### src/rtl/prio_arbiter_if.sv
// Grant port bundle between N requesters, the arbiter and the shared resource.
// The master side is the arbiter; the slave side is the requester/downstream logic.
interface prio_arbiter_if #(
    parameter int unsigned N = 8
);
    localparam int unsigned IDX_W = $clog2(N);

    logic [N-1:0]     req;
    logic             mode;
    logic             gnt_ready;
    logic             gnt_valid;
    logic [IDX_W-1:0] gnt_idx;
    logic [N-1:0]     gnt_onehot;
    logic             idle;

    modport master (
        input  req, mode, gnt_ready,
        output gnt_valid, gnt_idx, gnt_onehot, idle
    );

    modport slave (
        output req, mode, gnt_ready,
        input  gnt_valid, gnt_idx, gnt_onehot, idle
    );
endinterface

### src/rtl/prio_arbiter.sv
// Registered N-way arbiter: fixed priority (highest index) or round-robin,
// with a valid/ready grant that is held until the downstream side accepts it.
module prio_arbiter #(
    parameter int unsigned N = 8
) (
    input  logic           clk,
    input  logic           rst,
    prio_arbiter_if.master bus
);
    localparam int unsigned IDX_W = $clog2(N);

    typedef enum logic {
        IDLE  = 1'b0,
        GRANT = 1'b1
    } state_t;

    state_t           state;
    logic [IDX_W-1:0] rr_ptr;
    logic             gnt_rr;

    logic             handshake_c;
    logic             load_c;
    logic             hit_c;
    logic [N-1:0]     masked_c;
    logic [IDX_W-1:0] fix_idx_c;
    logic [IDX_W-1:0] rr_idx_c;
    logic             rr_found_c;
    logic [IDX_W-1:0] win_c;
    logic [IDX_W-1:0] ptr_next_c;

    assign handshake_c = (state == GRANT) && bus.gnt_valid && bus.gnt_ready;
    // The just-accepted requester sits out only the arbitration on its own handshake edge.
    assign masked_c    = handshake_c ? (bus.req & ~bus.gnt_onehot) : bus.req;
    assign hit_c       = |masked_c;
    assign load_c      = hit_c && ((state == IDLE) || handshake_c);
    assign win_c       = bus.mode ? rr_idx_c : fix_idx_c;
    assign ptr_next_c  = (bus.gnt_idx == IDX_W'(N - 1)) ? '0 : bus.gnt_idx + IDX_W'(1);

    // Fixed priority: last set bit seen in an ascending scan is the highest index.
    always_comb begin
        fix_idx_c = '0;
        for (int unsigned i = 0; i < N; i++) begin
            if (masked_c[i]) begin
                fix_idx_c = IDX_W'(i);
            end
        end
    end

    // Round-robin: first set bit scanning up from rr_ptr, wrapping at N (not 2^IDX_W).
    always_comb begin
        int unsigned j;
        j          = 0;
        rr_idx_c   = '0;
        rr_found_c = 1'b0;
        for (int unsigned k = 0; k < N; k++) begin
            j = 32'(rr_ptr) + k;
            if (j >= N) begin
                j = j - N;
            end
            if (!rr_found_c && masked_c[IDX_W'(j)]) begin
                rr_found_c = 1'b1;
                rr_idx_c   = IDX_W'(j);
            end
        end
    end

    always_ff @(posedge clk) begin
        if (rst) begin
            state          <= IDLE;
            rr_ptr         <= '0;
            gnt_rr         <= 1'b0;
            bus.gnt_valid  <= 1'b0;
            bus.gnt_idx    <= '0;
            bus.gnt_onehot <= '0;
            bus.idle       <= 1'b1;
        end else begin
            // Pointer only advances for grants that were won under round-robin.
            if (handshake_c && gnt_rr) begin
                rr_ptr <= ptr_next_c;
            end
            if (load_c) begin
                state          <= GRANT;
                gnt_rr         <= bus.mode;
                bus.gnt_valid  <= 1'b1;
                bus.gnt_idx    <= win_c;
                bus.gnt_onehot <= N'(1) << win_c;
                bus.idle       <= 1'b0;
            end else if (handshake_c) begin
                state          <= IDLE;
                bus.gnt_valid  <= 1'b0;
                bus.gnt_onehot <= '0;
                bus.idle       <= 1'b1;
            end
        end
    end
endmodule

### src/flat_wrapper.sv
// flat-port wrapper written by rule: the top's interface ports become plain ports
module prio_arbiter_flat 
#(
    parameter int unsigned N = 8
)
  (clk, rst, bus_req, bus_mode, bus_gnt_ready, bus_gnt_valid, bus_gnt_idx, bus_gnt_onehot, bus_idle);
  prio_arbiter_if #(.N(N)) bus_i ();
  input  logic clk;
  input  logic rst;
  input wire logic [$bits(bus_i.req)-1:0] bus_req;
  input wire logic [$bits(bus_i.mode)-1:0] bus_mode;
  input wire logic [$bits(bus_i.gnt_ready)-1:0] bus_gnt_ready;
  output wire logic [$bits(bus_i.gnt_valid)-1:0] bus_gnt_valid;
  output wire logic [$bits(bus_i.gnt_idx)-1:0] bus_gnt_idx;
  output wire logic [$bits(bus_i.gnt_onehot)-1:0] bus_gnt_onehot;
  output wire logic [$bits(bus_i.idle)-1:0] bus_idle;
  assign bus_i.req = bus_req;
  assign bus_i.mode = bus_mode;
  assign bus_i.gnt_ready = bus_gnt_ready;
  assign bus_gnt_valid = bus_i.gnt_valid;
  assign bus_gnt_idx = bus_i.gnt_idx;
  assign bus_gnt_onehot = bus_i.gnt_onehot;
  assign bus_idle = bus_i.idle;
  prio_arbiter #(.N(N)) u_core (.clk(clk), .rst(rst), .bus(bus_i));
endmodule
### config.mk
export PLATFORM = ihp-sg13g2
export DESIGN_NAME = prio_arbiter_flat
export DESIGN_NICKNAME = d
export VERILOG_FILES = /design/src/rtl/prio_arbiter_if.sv /design/src/rtl/prio_arbiter.sv /design/src/flat_wrapper.sv
export SDC_FILE = /design/constraint.sdc
export NUM_CORES = 1
export LEC_CHECK = 0
export ABC_AREA = 1
export BUFFER_PORTS_ARGS = -buffer_cell sg13g2_buf_2
export CAP_MARGIN = 20
export CORE_UTILIZATION = 50
export CTS_CLUSTER_SIZE = 6
export DETAILED_ROUTE_END_ITERATION = 8
export MAX_ROUTING_LAYER = Metal4
export PLACE_DENSITY = 0.71
export SKIP_CTS_REPAIR_TIMING = 1
export SYNTH_ARGS = -nofsm -noshare
export SYNTH_HDL_FRONTEND = slang
export SYNTH_SLANG_ARGS = --single-unit
### constraint.sdc
create_clock -name clk -period 2.7 [get_ports clk]
set_input_delay 0.54 -clock clk [delete_from_list [all_inputs] [get_ports clk]]
set_output_delay 0.54 -clock clk [all_outputs]
set_load 0.02 [all_outputs]
; Word level (Yosys, flattened, before mapping)
; Index checks and enable logic that the tools add are counted.
[word_totals]
regBits = 17
inputBits = 12
out_inout_bits = 13
elab_cells = 118
[op_classes]
add_sub_neg = 16
magnitude_cmp = 16
n_eq_ne = 1
n_shift = 1
n_mux = 55
bitwise_logic = 3
n_reduce_logical = 20
[ops]
columns = op, n
row1 = $mux 3, 24
row2 = $lt 3x4->1 const B, 8
row3 = $ge 4x4->1 const B, 7
row4 = $bmux 1 s3, 8
row5 = $mux 8, 3
row6 = $sub 3x1->3 const B, 8
row7 = $mux 1, 20
row8 = $add 3x3->4 const B, 4
row9 = $logic_and 1x1->1, 10
row10 = $add 3x2->4 const B, 2
row11 = $and 8x8->8, 1
row12 = $not 8->8, 1
row13 = $reduce_or 8->1, 1
row14 = $shl 1x3->8 const A, 1
row15 = $logic_not 1->1, 7
row16 = $add 3x1->4 const B, 1
row17 = $ge 3x4->1 const B, 1
row18 = $add 3x1->3 const B, 1
row19 = $eq 3x3->1 const B, 1
row20 = $reduce_bool 2->1, 1
row21 = $logic_or 1x1->1, 1
row22 = $not 1->1, 1

; Depth between registers and ports, before layout
; Gate-level depths: netlist of run 1.
[logic_depth]
word_depth = 30
mapped_depth = 19
depth_no_buf = 18

; Least setup slack after synthesis of run 1
; OpenSTA, ideal clock, no wires.
[synth_path]
kind = input to register
startpoint = input port bus_gnt_ready
endpoint = register u_core.bus.gnt_onehot[5] (netlist name)
setup_time_ps = 123
arrival_ps = 1911
required_time_ps = 2577
setup_slack_ps = 666
cell_stages = 18
n_path_buf = 1
path_cell_list = buf_4 -> nand3_1 -> nand2_1 -> inv_1 -> nand2_1 -> nand3_1 -> nand3_1 -> nand2_2 -> nor2_2 -> nand3_1 -> nor2b_2 -> nand3_1 -> nand2b_1 -> nand2_2 -> nand2_2 -> nor2_2 -> nand3_1 -> a21oi_1
[synth_via]
elab_chain_len = 29
elab_cells_between_ends = 61
classes_between = 1 x shift / 41 x mux / 19 x reduce/logical
[synth_lines]
columns = item, line_no
row1 = "start, declared", flat_wrapper.sv:12  ; input wire logic [$bits(bus_i.gnt_ready)-1:0] bus_gnt_ready;
row2 = $logic_and 1x1->1 *, prio_arbiter.sv:31  ; assign handshake_c = (state == GRANT) && bus.gnt_valid && bus.gnt_ready;
row3 = $mux 8, prio_arbiter.sv:33  ; assign masked_c = handshake_c ? (bus.req & ~bus.gnt_onehot) : bus.req;
row4 = $bmux 1 s3, prio_arbiter.sv:60  ; if (!rr_found_c && masked_c[IDX_W'(j)]) begin
row5 = $mux 1 (not written as such), prio_arbiter.sv:60
row6 = $mux 1, prio_arbiter.sv:60
row7 = $logic_not 1->1, prio_arbiter.sv:60
row8 = $logic_and 1x1->1, prio_arbiter.sv:60
row9 = $mux 1, prio_arbiter.sv:60
row10 = [13 not listed], n/a
row11 = $logic_and 1x1->1, prio_arbiter.sv:60
row12 = $mux 1, prio_arbiter.sv:60
row13 = $logic_not 1->1, prio_arbiter.sv:60
row14 = $logic_and 1x1->1, prio_arbiter.sv:60
row15 = $mux 3, prio_arbiter.sv:60
row16 = $mux 3, prio_arbiter.sv:36  ; assign win_c = bus.mode ? rr_idx_c : fix_idx_c;
row17 = $shl 1x3->8, prio_arbiter.sv:86  ; bus.gnt_onehot <= N'(1) << win_c;
row18 = $mux 8, prio_arbiter.sv:81  ; if (load_c) begin
; Every way passes the cells marked *; elsewhere a longest branch is shown, timed or not. The select of a mux whose other input is x is not followed.
; A chain may end at the register's enable or synchronous reset.

; Worst setup path after layout of run 1
[layout_path]
startpoint = input port bus_gnt_ready
endpoint = register u_core.bus.gnt_onehot[7] (netlist name)
[layout_via]
elab_chain_len = 29
elab_cells_between_ends = 61
classes_between = 1 x shift / 41 x mux / 19 x reduce/logical
[layout_lines]
columns = item, line_no
row1 = $logic_and 1x1->1 *, prio_arbiter.sv:31
row2 = $mux 8, prio_arbiter.sv:33
row3 = $bmux 1 s3, prio_arbiter.sv:60
row4 = $mux 1 (not written as such), prio_arbiter.sv:60
row5 = $mux 1, prio_arbiter.sv:60
row6 = $logic_not 1->1, prio_arbiter.sv:60
row7 = $logic_and 1x1->1, prio_arbiter.sv:60
row8 = $mux 1, prio_arbiter.sv:60
row9 = [13 not listed], n/a
row10 = $logic_and 1x1->1, prio_arbiter.sv:60
row11 = $mux 1, prio_arbiter.sv:60
row12 = $logic_not 1->1, prio_arbiter.sv:60
row13 = $logic_and 1x1->1, prio_arbiter.sv:60
row14 = $mux 3, prio_arbiter.sv:60
row15 = $mux 3, prio_arbiter.sv:36
row16 = $shl 1x3->8, prio_arbiter.sv:86
row17 = $mux 8, prio_arbiter.sv:81
; Marks and branches as above.

==> results.ini, run 1 <==
[status]
status = finished, final reports clean

[pwr]
clkPwrFrac_pct = 20.4
power.switching_uw = 171
p_comb_share_pct = 23.4
p_leak_nw = 145
max-vdd-ir-drop_mv = 3.01
p_int_uw = 488
power_density_nw_per_um2 = 212
pwr-share-seq_pct = 56.2
switching_share_pct = 25.9

[worst_setup_path]
timing.critical_path.required_ns = 2.77
r2r_end = u_core.bus.gnt_onehot[7]$_SDFFE_PP0P_
crit_start = bus_gnt_ready
path_buf_inv = 4
rrSetupSlack_ns = 0.56
reg2regPathDepth = 18
max_stage_delay_ns = 0.15
critPathLaunchType = input port
critPathCaptureType = flip-flop
path_class = in -> reg
critPathSlowestCell = nand3_1
cpMostUsedCell = nand3_1
cp_max_fo = 8
r2r_start = u_core.rr_ptr[1]$_SDFFE_PP0P_
path_delay_family = simple AND/OR/NAND/NOR gates
path_cells = buf_2 > buf_1 > nand3_1 > nand2_1 > inv_1 > nand2_1 > nand3_1 > nand3_1 > nand2_2 > nor2_2 > nand3_1 > nor2b_2 > nand3_1 > nand2_1 > nand2_1 > nand3_1 > nand2_2 > inv_2 > nand3_1 > a21oi_1
arrival_ns = 2.32

[grt]
grt_pass1_vias = 1680
track_usage_pct = 9.54
grt_max_degree = 9
antenna_found_initial = 0
grt_pass1_wl_mm = 9.34
grt-ovfl-total = 0

[sta]
slew_headroom_pct = 87.3
worst_pin_slew_ns = 0.317
slew_viol_final = 0
final-hold-violation-count = 0
setup-violations-final = 0
drv_fanout = 0
skew_ns = 0.00217
tns_ns = 0
period_needed_ns = 2.25
fmax_ghz = 0.444
post-route-period-util_pct = 83.4
rsz0062_at_grt = false

[die]
core_um2 = 5310
std_cell_rows = 19
num_tap_cells = 0
ios = 25
die_area_um2 = 12000
fp.dieH_um = 110
start_util_pct = 52.4
die_w_um = 110

[cells_and_area]
layout_commonest_cell = nand3_1
final_util_pct = 58.6
antenna_cells = 0
drive_gt1_share_pct = 17.5
syn2layout_area_growth_pct = 11.9
nNetsFinal = 291
final_cell_mix = nand3_1, nand2_1, buf_2

[worst_hold_path]
hp-start = u_core.gnt_rr$_SDFFE_PP0P_
hold_end = u_core.gnt_rr$_SDFFE_PP0P_
hold_depth = 2
min-delay-path-class = reg -> reg

[yosys]
synthCells = 233
syn_area_um2 = 2780
synth.yosys.seq_area_share_pct = 29.9
synth_cell_types = 26
synth_seq_cells = 17
syn_area_per_cell_um2 = 11.9
synth-warning-count = 1
synthFlopType = dfrbpq_1

[cts]
cts-buffers-inserted = 5
clk_path_buf_depth = 2
htreeDepth = 2
cts-root-buf = buf_4
cts.sinks = 17
clkSlewWorstSetupHoldPaths_ns = 0.04
cts_tree = built
clock_latency_ns = 0.19

[route]
final_antenna_net_count = 0
drt_pre_antenna_iters = 4
vias = 1637
drt-initial-drc-count = 99
drt-total-wl_mm = 5.52
drc = 0
wl_per_cell_um = 19.7
routed_via_density = 5.85

[placement]
portBuffers = 24
gp_congestion = 0.562
hpwl_mm = 4.60

[flow_run]
cap_violations = 0

cell families (layout without fill, tap and decap cells):
kind of cell,after synthesis,count (layout),synth area share (%)
and+or+nand+nor,144,144,44.9
buffers and inverters,29,60,9.45
DFF,17,17,29.9
xor gates and xnor gates,4,4,2.09
other,1,17,0.261
AOI/OAI and AO/OA,38,38,13.4
power groups by stage:
| stage | clock network, mW | registers (mW) | logic (mW) |
|---|---|---|---|
| after floorplan | 0 | 0.379 | 0.110 |
| after global placement | 0 | 0.375 | 0.154 |
| after detailed placement | 0 | 0.375 | 0.153 |
| after CTS | 0.137 | 0.371 | 0.154 |
| after global routing | 0.148 | 0.372 | 0.174 |
| final | 0.134 | 0.371 | 0.154 |
layer usage:
layer	up-vias	wire length [um]	global-route usage (%)
Metal5	-	0	-
Metal4	0	71	0
Metal3	22	2190	9.33
Metal2	739	3250	19.4
Metal1	876	-	-
registers in the layout (all words and copies together) (netlist names):
| signal | count |
|---|---|
| u_core.bus.gnt_idx | 3 |
| u_core.bus.gnt_onehot | 8 |
| u_core.bus.gnt_valid | 1 |
| u_core.bus.idle | 1 |
| u_core.gnt_rr | 1 |
| u_core.rr_ptr | 3 |
final cells by class:
cell class	count	area, um2
repair buffers	30	261
clock inverters	3	16.3
clock buffers	5	72.6
multi-input cells	186	1680
tie cells	17	123
inverters	22	127
fillers	329	2200
flip-flops and latches	17	833
worst max path at each step:
stage | endpoint | cells after the start | slack [ns]
3_3_place_gp | u_core.bus.gnt_onehot[7]$_SDFFE_PP0P_ | 20 | 0.29
4_1_cts | u_core.bus.gnt_onehot[7]$_SDFFE_PP0P_ | 18 | 0.46
5_1_grt | u_core.bus.gnt_onehot[7]$_SDFFE_PP0P_ | 20 | 0.15
2_1_floorplan | u_core.bus.gnt_onehot[5]$_SDFFE_PP0P_ | 18 | 0.67
6_report | u_core.bus.gnt_onehot[7]$_SDFFE_PP0P_ | 20 | 0.45
3_5_place_dp | u_core.bus.gnt_onehot[7]$_SDFFE_PP0P_ | 18 | 0.26
cell usage after synthesis (all sizes together), types with 2 or more instances:
library cell	instances	area (um2)
nand3	63	572
nand2	45	352
a21oi	25	254
inv	22	127
dfrbpq	17	833
nor2	14	109
o21ai	13	118
buf	7	136
nand2b	7	63.5
nor2b	7	70.8
and2	3	27.2
xnor2	3	43.5
nand4	2	21.8
metrics by stage:
step | hold slack, ns | instances | power, mW | setup slack (ns) | instance area (um2)
finish | 0.307 | 280 | 0.659 | 0.447 | 3110
floorplan | 0.269 | 249 | 0.489 | 0.666 | 2900
CTS | 0.297 | 280 | 0.661 | 0.461 | 3110
global placement | 0.282 | 272 | 0.528 | 0.285 | 3020
detailed placement | 0.286 | 272 | 0.528 | 0.264 | 3020
global route | 0.324 | 280 | 0.694 | 0.155 | 3110
worst reg2reg max path, stage delays in order, from the launching register on:
cell	delay (ns)
dfrbpq_1	0.23
buf_1	0.17
xnor2_1	0.17
inv_2	0.09
a21oi_2	0.10
inv_1	0.07
nand3_1	0.08
nand2_2	0.08
nor2_2	0.10
nand3_1	0.15
nor2b_2	0.09
nand3_1	0.13
nand2_1	0.06
nand2_1	0.05
nand3_1	0.08
nand2_2	0.12
inv_2	0.07
nand3_1	0.11
a21oi_1	0.08
No activity file was read; power rests on OpenSTA's default activity.
==> run 2: changes to the inputs <==
Clock period 2.7 ns to 2.4 ns, I/O delays scaled along.
==> results.ini, run 2 (synthesized netlist as in run 1, its figures left out) <==
[sta]
slew_headroom_pct = 85.3  ; was 87.3%
worst_hold_slack_ns = 0.294  ; was 0.307 ns
setup_slack_ns = 0.235  ; was 0.447 ns
fmax_ghz = 0.462
period_needed_ns = 2.17
tns_ns = 0  ; unchanged
setup-violations-final = 0  ; unchanged
skew_ns = 0.00344  ; was 0.00217 ns
slew_viol_final = 0  ; unchanged
worst_pin_slew_ns = 0.369  ; was 0.317 ns
final-hold-violation-count = 0  ; unchanged
post-route-period-util_pct = 90.2
drv_fanout = 0  ; unchanged

[cells_and_area]
antenna_cells = 0  ; unchanged
seq_area_um2 = 833  ; unchanged
final_cell_mix = nand3_1, nand2_1, buf_2  ; unchanged
syn2layout_area_growth_pct = 13.0  ; was 11.9%
reg.largest.list = u_core.bus.gnt_onehot x8, u_core.bus.gnt_idx x3, u_core.rr_ptr x3  ; unchanged
multi_input_area_um2 = 1680  ; unchanged
fill_cells = 327  ; was 329
nNetsFinal = 293  ; was 291
top_register = u_core.bus.gnt_onehot  ; unchanged
drive_gt1_share_pct = 17.7  ; was 17.5%
layout_commonest_cell = nand3_1  ; unchanged
fin_cells = 282  ; was 280
largest_reg_flops = 8  ; unchanged

[cts]
clk_path_buf_depth = 2  ; unchanged
cts-buffers-inserted = 5  ; unchanged
cts_tree = built  ; unchanged
clock_latency_ns = 0.19  ; about the same
clkSlewWorstSetupHoldPaths_ns = 0.04  ; about the same
cts-root-buf = buf_4  ; unchanged
htreeDepth = 2  ; unchanged
cts.sinks = 17  ; unchanged

[route]
metal2_length_mm = 3.45  ; was 3.25 mm
route.metal4.wl_um = 115  ; was 71 um
routed_via_density = 5.90  ; was 5.85
wl_per_cell_um = 20.6  ; was 19.7 um
vias = 1665  ; was 1637
drt-total-wl_mm = 5.80  ; was 5.52 mm
final_antenna_net_count = 0  ; unchanged
drt_pre_antenna_iters = 4  ; unchanged
drc = 0  ; unchanged
top_layer = Metal4  ; unchanged
metal3_length_mm = 2.23  ; was 2.19 mm
drt-initial-drc-count = 93  ; was 99

[die]
fp.dieH_um = 110  ; unchanged
die_w_um = 110  ; unchanged
start_util_pct = 52.4  ; unchanged
std_cell_rows = 19  ; unchanged
num_tap_cells = 0  ; unchanged
core_um2 = 5310  ; unchanged
die_area_um2 = 12000  ; unchanged
ios = 25  ; unchanged

[grt]
track_usage_pct = 9.65  ; was 9.54%
grt-ovfl-total = 0  ; unchanged
antenna_found_initial = 0  ; unchanged
grt_pass1_wl_mm = 9.36  ; was 9.34 mm
grt_max_degree = 9  ; unchanged
grt_pass1_vias = 1629  ; was 1680

[pwr]
power_density_nw_per_um2 = 237  ; was 212 nW/um2
p_leak_nw = 144  ; was 145 nW
total_power_uw = 744  ; was 659 uW
max-vdd-ir-drop_mv = 2.22  ; was 3.01 mV

[placement]
place_worst_setup_slack_ns = 0.106  ; was 0.264 ns
gp_congestion = 0.571  ; was 0.562
place_inst = 272  ; unchanged
hpwl_mm = 4.67  ; was 4.60 mm
portBuffers = 24  ; unchanged

[worst_setup_path]
reg2regPathDepth = 15  ; was 18
critPathLaunchType = input port  ; unchanged
critPathSlowestCell = nand3_1  ; unchanged
arrival_ns = 2.23  ; was 2.32 ns
cpMostUsedCell = nand3_1  ; unchanged
rrSetupSlack_ns = 0.25  ; was 0.56 ns
timing.critical_path.required_ns = 2.46  ; was 2.77 ns
path_class = in -> reg  ; unchanged
cp_max_fo = 8  ; unchanged
r2r_start = u_core.rr_ptr[0]$_SDFFE_PP0P_  ; was u_core.rr_ptr[1]$_SDFFE_PP0P_
max_stage_delay_ns = 0.18  ; was 0.15 ns
path_cells = buf_2 > buf_8 > nand2_2 > inv_2 > nand2_1 > nand3_1 > nand3_1 > nand2_1 > inv_1 > a21oi_1 > nand3_1 > nor2b_2 > nand3_1 > nand2_1 > nand2_1 > nand3_1 > nand2_2 > inv_2 > nand3_1 > a21oi_1  ; was buf_2 > buf_1 > nand3_1 > nand2_1 > inv_1 > nand2_1 > nand3_1 > nand3_1 > nand2_2 > nor2_2 > nand3_1 > nor2b_2 > nand3_1 > nand2_1 > nand2_1 > nand3_1 > nand2_2 > inv_2 > nand3_1 > a21oi_1
r2r_end = u_core.bus.gnt_onehot[2]$_SDFFE_PP0P_  ; was u_core.bus.gnt_onehot[7]$_SDFFE_PP0P_
critPathCaptureType = flip-flop  ; unchanged

[worst_hold_path]
hp-start = u_core.gnt_rr$_SDFFE_PP0P_  ; unchanged
hold_end = u_core.gnt_rr$_SDFFE_PP0P_  ; unchanged
min-delay-path-class = reg -> reg  ; unchanged
hold_depth = 2  ; unchanged

[status]
status = finished, final reports clean  ; unchanged

[flow_run]
cap_violations = 0  ; unchanged

## run 2: worst max path at each step
stage	startpoint	endpoint	slack (ns)
6_report	bus_gnt_ready	u_core.bus.gnt_onehot[2]$_SDFFE_PP0P_	0.23
5_1_grt	u_core.rr_ptr[0]$_SDFFE_PP0P_	u_core.bus.gnt_onehot[2]$_SDFFE_PP0P_	-0.01
4_1_cts	u_core.rr_ptr[1]$_SDFFE_PP0P_	u_core.bus.gnt_onehot[7]$_SDFFE_PP0P_	0.29
3_5_place_dp	bus_gnt_ready	u_core.bus.gnt_onehot[7]$_SDFFE_PP0P_	0.11
3_3_place_gp	bus_gnt_ready	u_core.bus.gnt_onehot[7]$_SDFFE_PP0P_	0.11
2_1_floorplan	bus_gnt_ready	u_core.bus.gnt_onehot[5]$_SDFFE_PP0P_	0.43
## run 2: stage by stage
stage | utilization (%) | cell area (um2)
floorplan | - | 2900
global placement | 57.3 | 3040
detailed placement | 57.3 | 3040
CTS | 59.0 | 3130
global route | 59.2 | 3140
finish | 59.2 | 3140
## run 2: power by group
| group | internal, mW | switching [mW] | total, mW |
|---|---|---|---|
| sequential | 0.405 | 0.0116 | 0.417 |
| combinational | 0.0661 | 0.114 | 0.180 |
| clock | 0.0802 | 0.0676 | 0.148 |
## run 2: final cells by class
type                            instances  share of cell area (%)
Tie cell                               17                    3.92
Timing Repair Buffer                   32                    9.29
Sequential cell                        17                    26.5
Inverter                               22                    4.04
Multi-Input combinational cell        186                    53.4
Clock buffer                            5                    2.31
Clock inverter                          3                   0.519
## run 2: critical path: cells and delay by family
| family | cells | cell delay, ns |
|---|---|---|
| compound gates | 2 | 0.24 |
| buf+inv | 5 | 0.32 |
| simple gates | 13 | 1.19 |
## run 2: per-layer routing
layer / global-route usage [%] / vias up
Metal3: 9.18 / 29
Metal5: - / -
Metal2: 19.9 / 758
Metal1: - / 878
Metal4: 0 / 0
==> run 3: changes to the inputs <==
Settings changed: SETUP_SLACK_MARGIN set to 0.5.
==> results.ini, run 3 (synthesized netlist as in run 1, its figures left out) <==
[cts]
cts.sinks = 17  ; unchanged
clock_latency_ns = 0.19  ; about the same
cts-root-buf = buf_4  ; unchanged
clkSlewWorstSetupHoldPaths_ns = 0.04  ; about the same
clk_path_buf_depth = 2  ; unchanged
cts_tree = built  ; unchanged
cts-buffers-inserted = 5  ; unchanged
htreeDepth = 2  ; unchanged

[sta]
skew_ns = 0.00146  ; was 0.00344 ns
post-route-period-util_pct = 86.0  ; was 90.2%
drv_fanout = 0  ; unchanged
tns_ns = 0  ; unchanged
worst_hold_slack_ns = 0.311  ; was 0.294 ns
period_needed_ns = 2.06  ; was 2.17 ns
setup_slack_ns = 0.336  ; was 0.235 ns
rsz0062_at_grt = true
fmax_ghz = 0.484  ; was 0.462 GHz
worst_pin_slew_ns = 0.317  ; was 0.369 ns
final-hold-violation-count = 0  ; unchanged
setup-violations-final = 0  ; unchanged
slew_headroom_pct = 87.4  ; was 85.3%
slew_viol_final = 0  ; unchanged

[route]
metal3_length_mm = 2.33  ; was 2.23 mm
drt_pre_antenna_iters = 4  ; unchanged
metal2_length_mm = 3.52  ; was 3.45 mm
route.metal4.wl_um = 207  ; was 115 um
final_antenna_net_count = 0  ; unchanged
wl_per_cell_um = 20.1  ; was 20.6 um
vias = 1717  ; was 1665
routed_via_density = 5.69  ; was 5.90
drt-total-wl_mm = 6.06  ; was 5.80 mm
drt-initial-drc-count = 90  ; was 93
top_layer = Metal4  ; unchanged
drc = 0  ; unchanged

[placement]
place_worst_setup_slack_ns = 0.0223  ; was 0.106 ns
gp_congestion = 0.595  ; was 0.571
portBuffers = 24  ; unchanged
hpwl_mm = 4.88  ; was 4.67 mm
place_inst = 274  ; was 272

[cells_and_area]
reg.largest.list = u_core.bus.gnt_onehot x8, u_core.bus.gnt_idx x3, u_core.rr_ptr x3  ; unchanged
fin_cells = 302  ; was 282
nNetsFinal = 313  ; was 293
largest_reg_flops = 8  ; unchanged
drive_gt1_share_pct = 19.2  ; was 17.7%
syn2layout_area_growth_pct = 21.1  ; was 13.0%
antenna_cells = 0  ; unchanged
layout_commonest_cell = nand3_1  ; unchanged
top_register = u_core.bus.gnt_onehot  ; unchanged
final_cell_mix = nand3_1, nand2_1, buf_2  ; unchanged
fill_cells = 322  ; was 327

[die]
fp.dieH_um = 110  ; unchanged
die_area_um2 = 12000  ; unchanged
core_um2 = 5310  ; unchanged
start_util_pct = 52.4  ; unchanged
num_tap_cells = 0  ; unchanged
std_cell_rows = 19  ; unchanged
ios = 25  ; unchanged
die_w_um = 110  ; unchanged

[grt]
grt_pass1_wl_mm = 9.83  ; was 9.36 mm
antenna_found_initial = 0  ; unchanged
grt_max_degree = 9  ; unchanged
track_usage_pct = 9.89  ; was 9.65%
grt-ovfl-total = 0  ; unchanged
grt_pass1_vias = 1730  ; was 1629

[worst_setup_path]
max_stage_delay_ns = 0.17  ; was 0.18 ns
critPathCaptureType = flip-flop  ; unchanged
critPathLaunchType = input port  ; unchanged
path_buf_inv = 3  ; was 5
critPathSlowestCell = nand3_1  ; unchanged
timing.critical_path.required_ns = 2.46  ; about the same
arrival_ns = 2.13  ; was 2.23 ns
path_cells = buf_16 > buf_16 > nand2_2 > inv_2 > a21oi_2 > nand2_2 > nand3_1 > nand3_1 > nand2_2 > nor2_2 > nand3_1 > nor2b_2 > nand3_1 > nand2b_1 > nand2_2 > nand2_2 > nor2_2 > nand3_1 > a21oi_1  ; was buf_2 > buf_8 > nand2_2 > inv_2 > nand2_1 > nand3_1 > nand3_1 > nand2_1 > inv_1 > a21oi_1 > nand3_1 > nor2b_2 > nand3_1 > nand2_1 > nand2_1 > nand3_1 > nand2_2 > inv_2 > nand3_1 > a21oi_1
cp_max_fo = 5  ; was 8
path_class = in -> reg  ; unchanged
path_delay_family = simple AND/OR/NAND/NOR gates  ; unchanged

[pwr]
power_density_nw_per_um2 = 226  ; was 237 nW/um2
max-vdd-ir-drop_mv = 3.56  ; was 2.22 mV
p_leak_nw = 131  ; was 144 nW

[worst_hold_path]
min-delay-path-class = reg -> reg  ; unchanged

[status]
status = finished, final reports clean  ; unchanged

[flow_run]
cap_violations = 0  ; unchanged

[run 3: cell types whose count changed in the layout (fill, tap and decap cells not counted), sizes merged]
cell and delta:
buf +20
[run 3: power by group]
| part | internal [mW] | switching, mW |
|---|---|---|
| registers | 0.405 | 0.0119 |
| logic | 0.0801 | 0.117 |
| clock network | 0.0802 | 0.0688 |
| total | 0.566 | 0.197 |
[run 3: worst min-delay path: cells and delay by family (launching register included)]
kind / cells / cell delay [ns]
compound gates: 1 / 0.06
flops: 1 / 0.17
buf+inv: 1 / 0.05
[run 3: through the flow]
step | instance area, um2 | utilization [%] | power (mW)
2_1_floorplan | 2940 | - | 0.553
3_3_place_gp | 3040 | 57.3 | 0.596
3_5_place_dp | 3040 | 57.3 | 0.596
4_1_cts | 3130 | 59.0 | 0.745
5_1_grt | 3370 | 63.5 | 0.804
6_report | 3370 | 63.5 | 0.763
[run 3: metal layers]
layer / GRT usage [%] / vias up
Metal4: 0.321 / 0
Metal3: 10.1 / 40
Metal2: 19.1 / 763
Metal5: - / -
Metal1: - / 914
[run 3: final timing paths]
path,end,start,cells past startpoint,slack [ns]
setup / recovery,u_core.bus.gnt_onehot[4]$_SDFFE_PP0P_,bus_gnt_ready,19,0.34
hold / removal,u_core.gnt_rr$_SDFFE_PP0P_,u_core.gnt_rr$_SDFFE_PP0P_,2,0.31
setup reg to reg,u_core.bus.gnt_onehot[4]$_SDFFE_PP0P_,u_core.bus.gnt_valid$_SDFFE_PP0P_,18,0.42
hold reg to reg,u_core.gnt_rr$_SDFFE_PP0P_,u_core.gnt_rr$_SDFFE_PP0P_,2,0.31
[run 3: layout make-up]
class | count | area [um2] | share of cell area (%)
clock buffer | 5 | 72.6 | 2.15
clock inverter | 3 | 16.3 | 0.484
inverter | 22 | 129 | 3.82
multi-input combinational | 186 | 1690 | 50.1
sequential | 17 | 836 | 24.8
tie | 17 | 123 | 3.66
timing repair buffer | 52 | 506 | 15.0
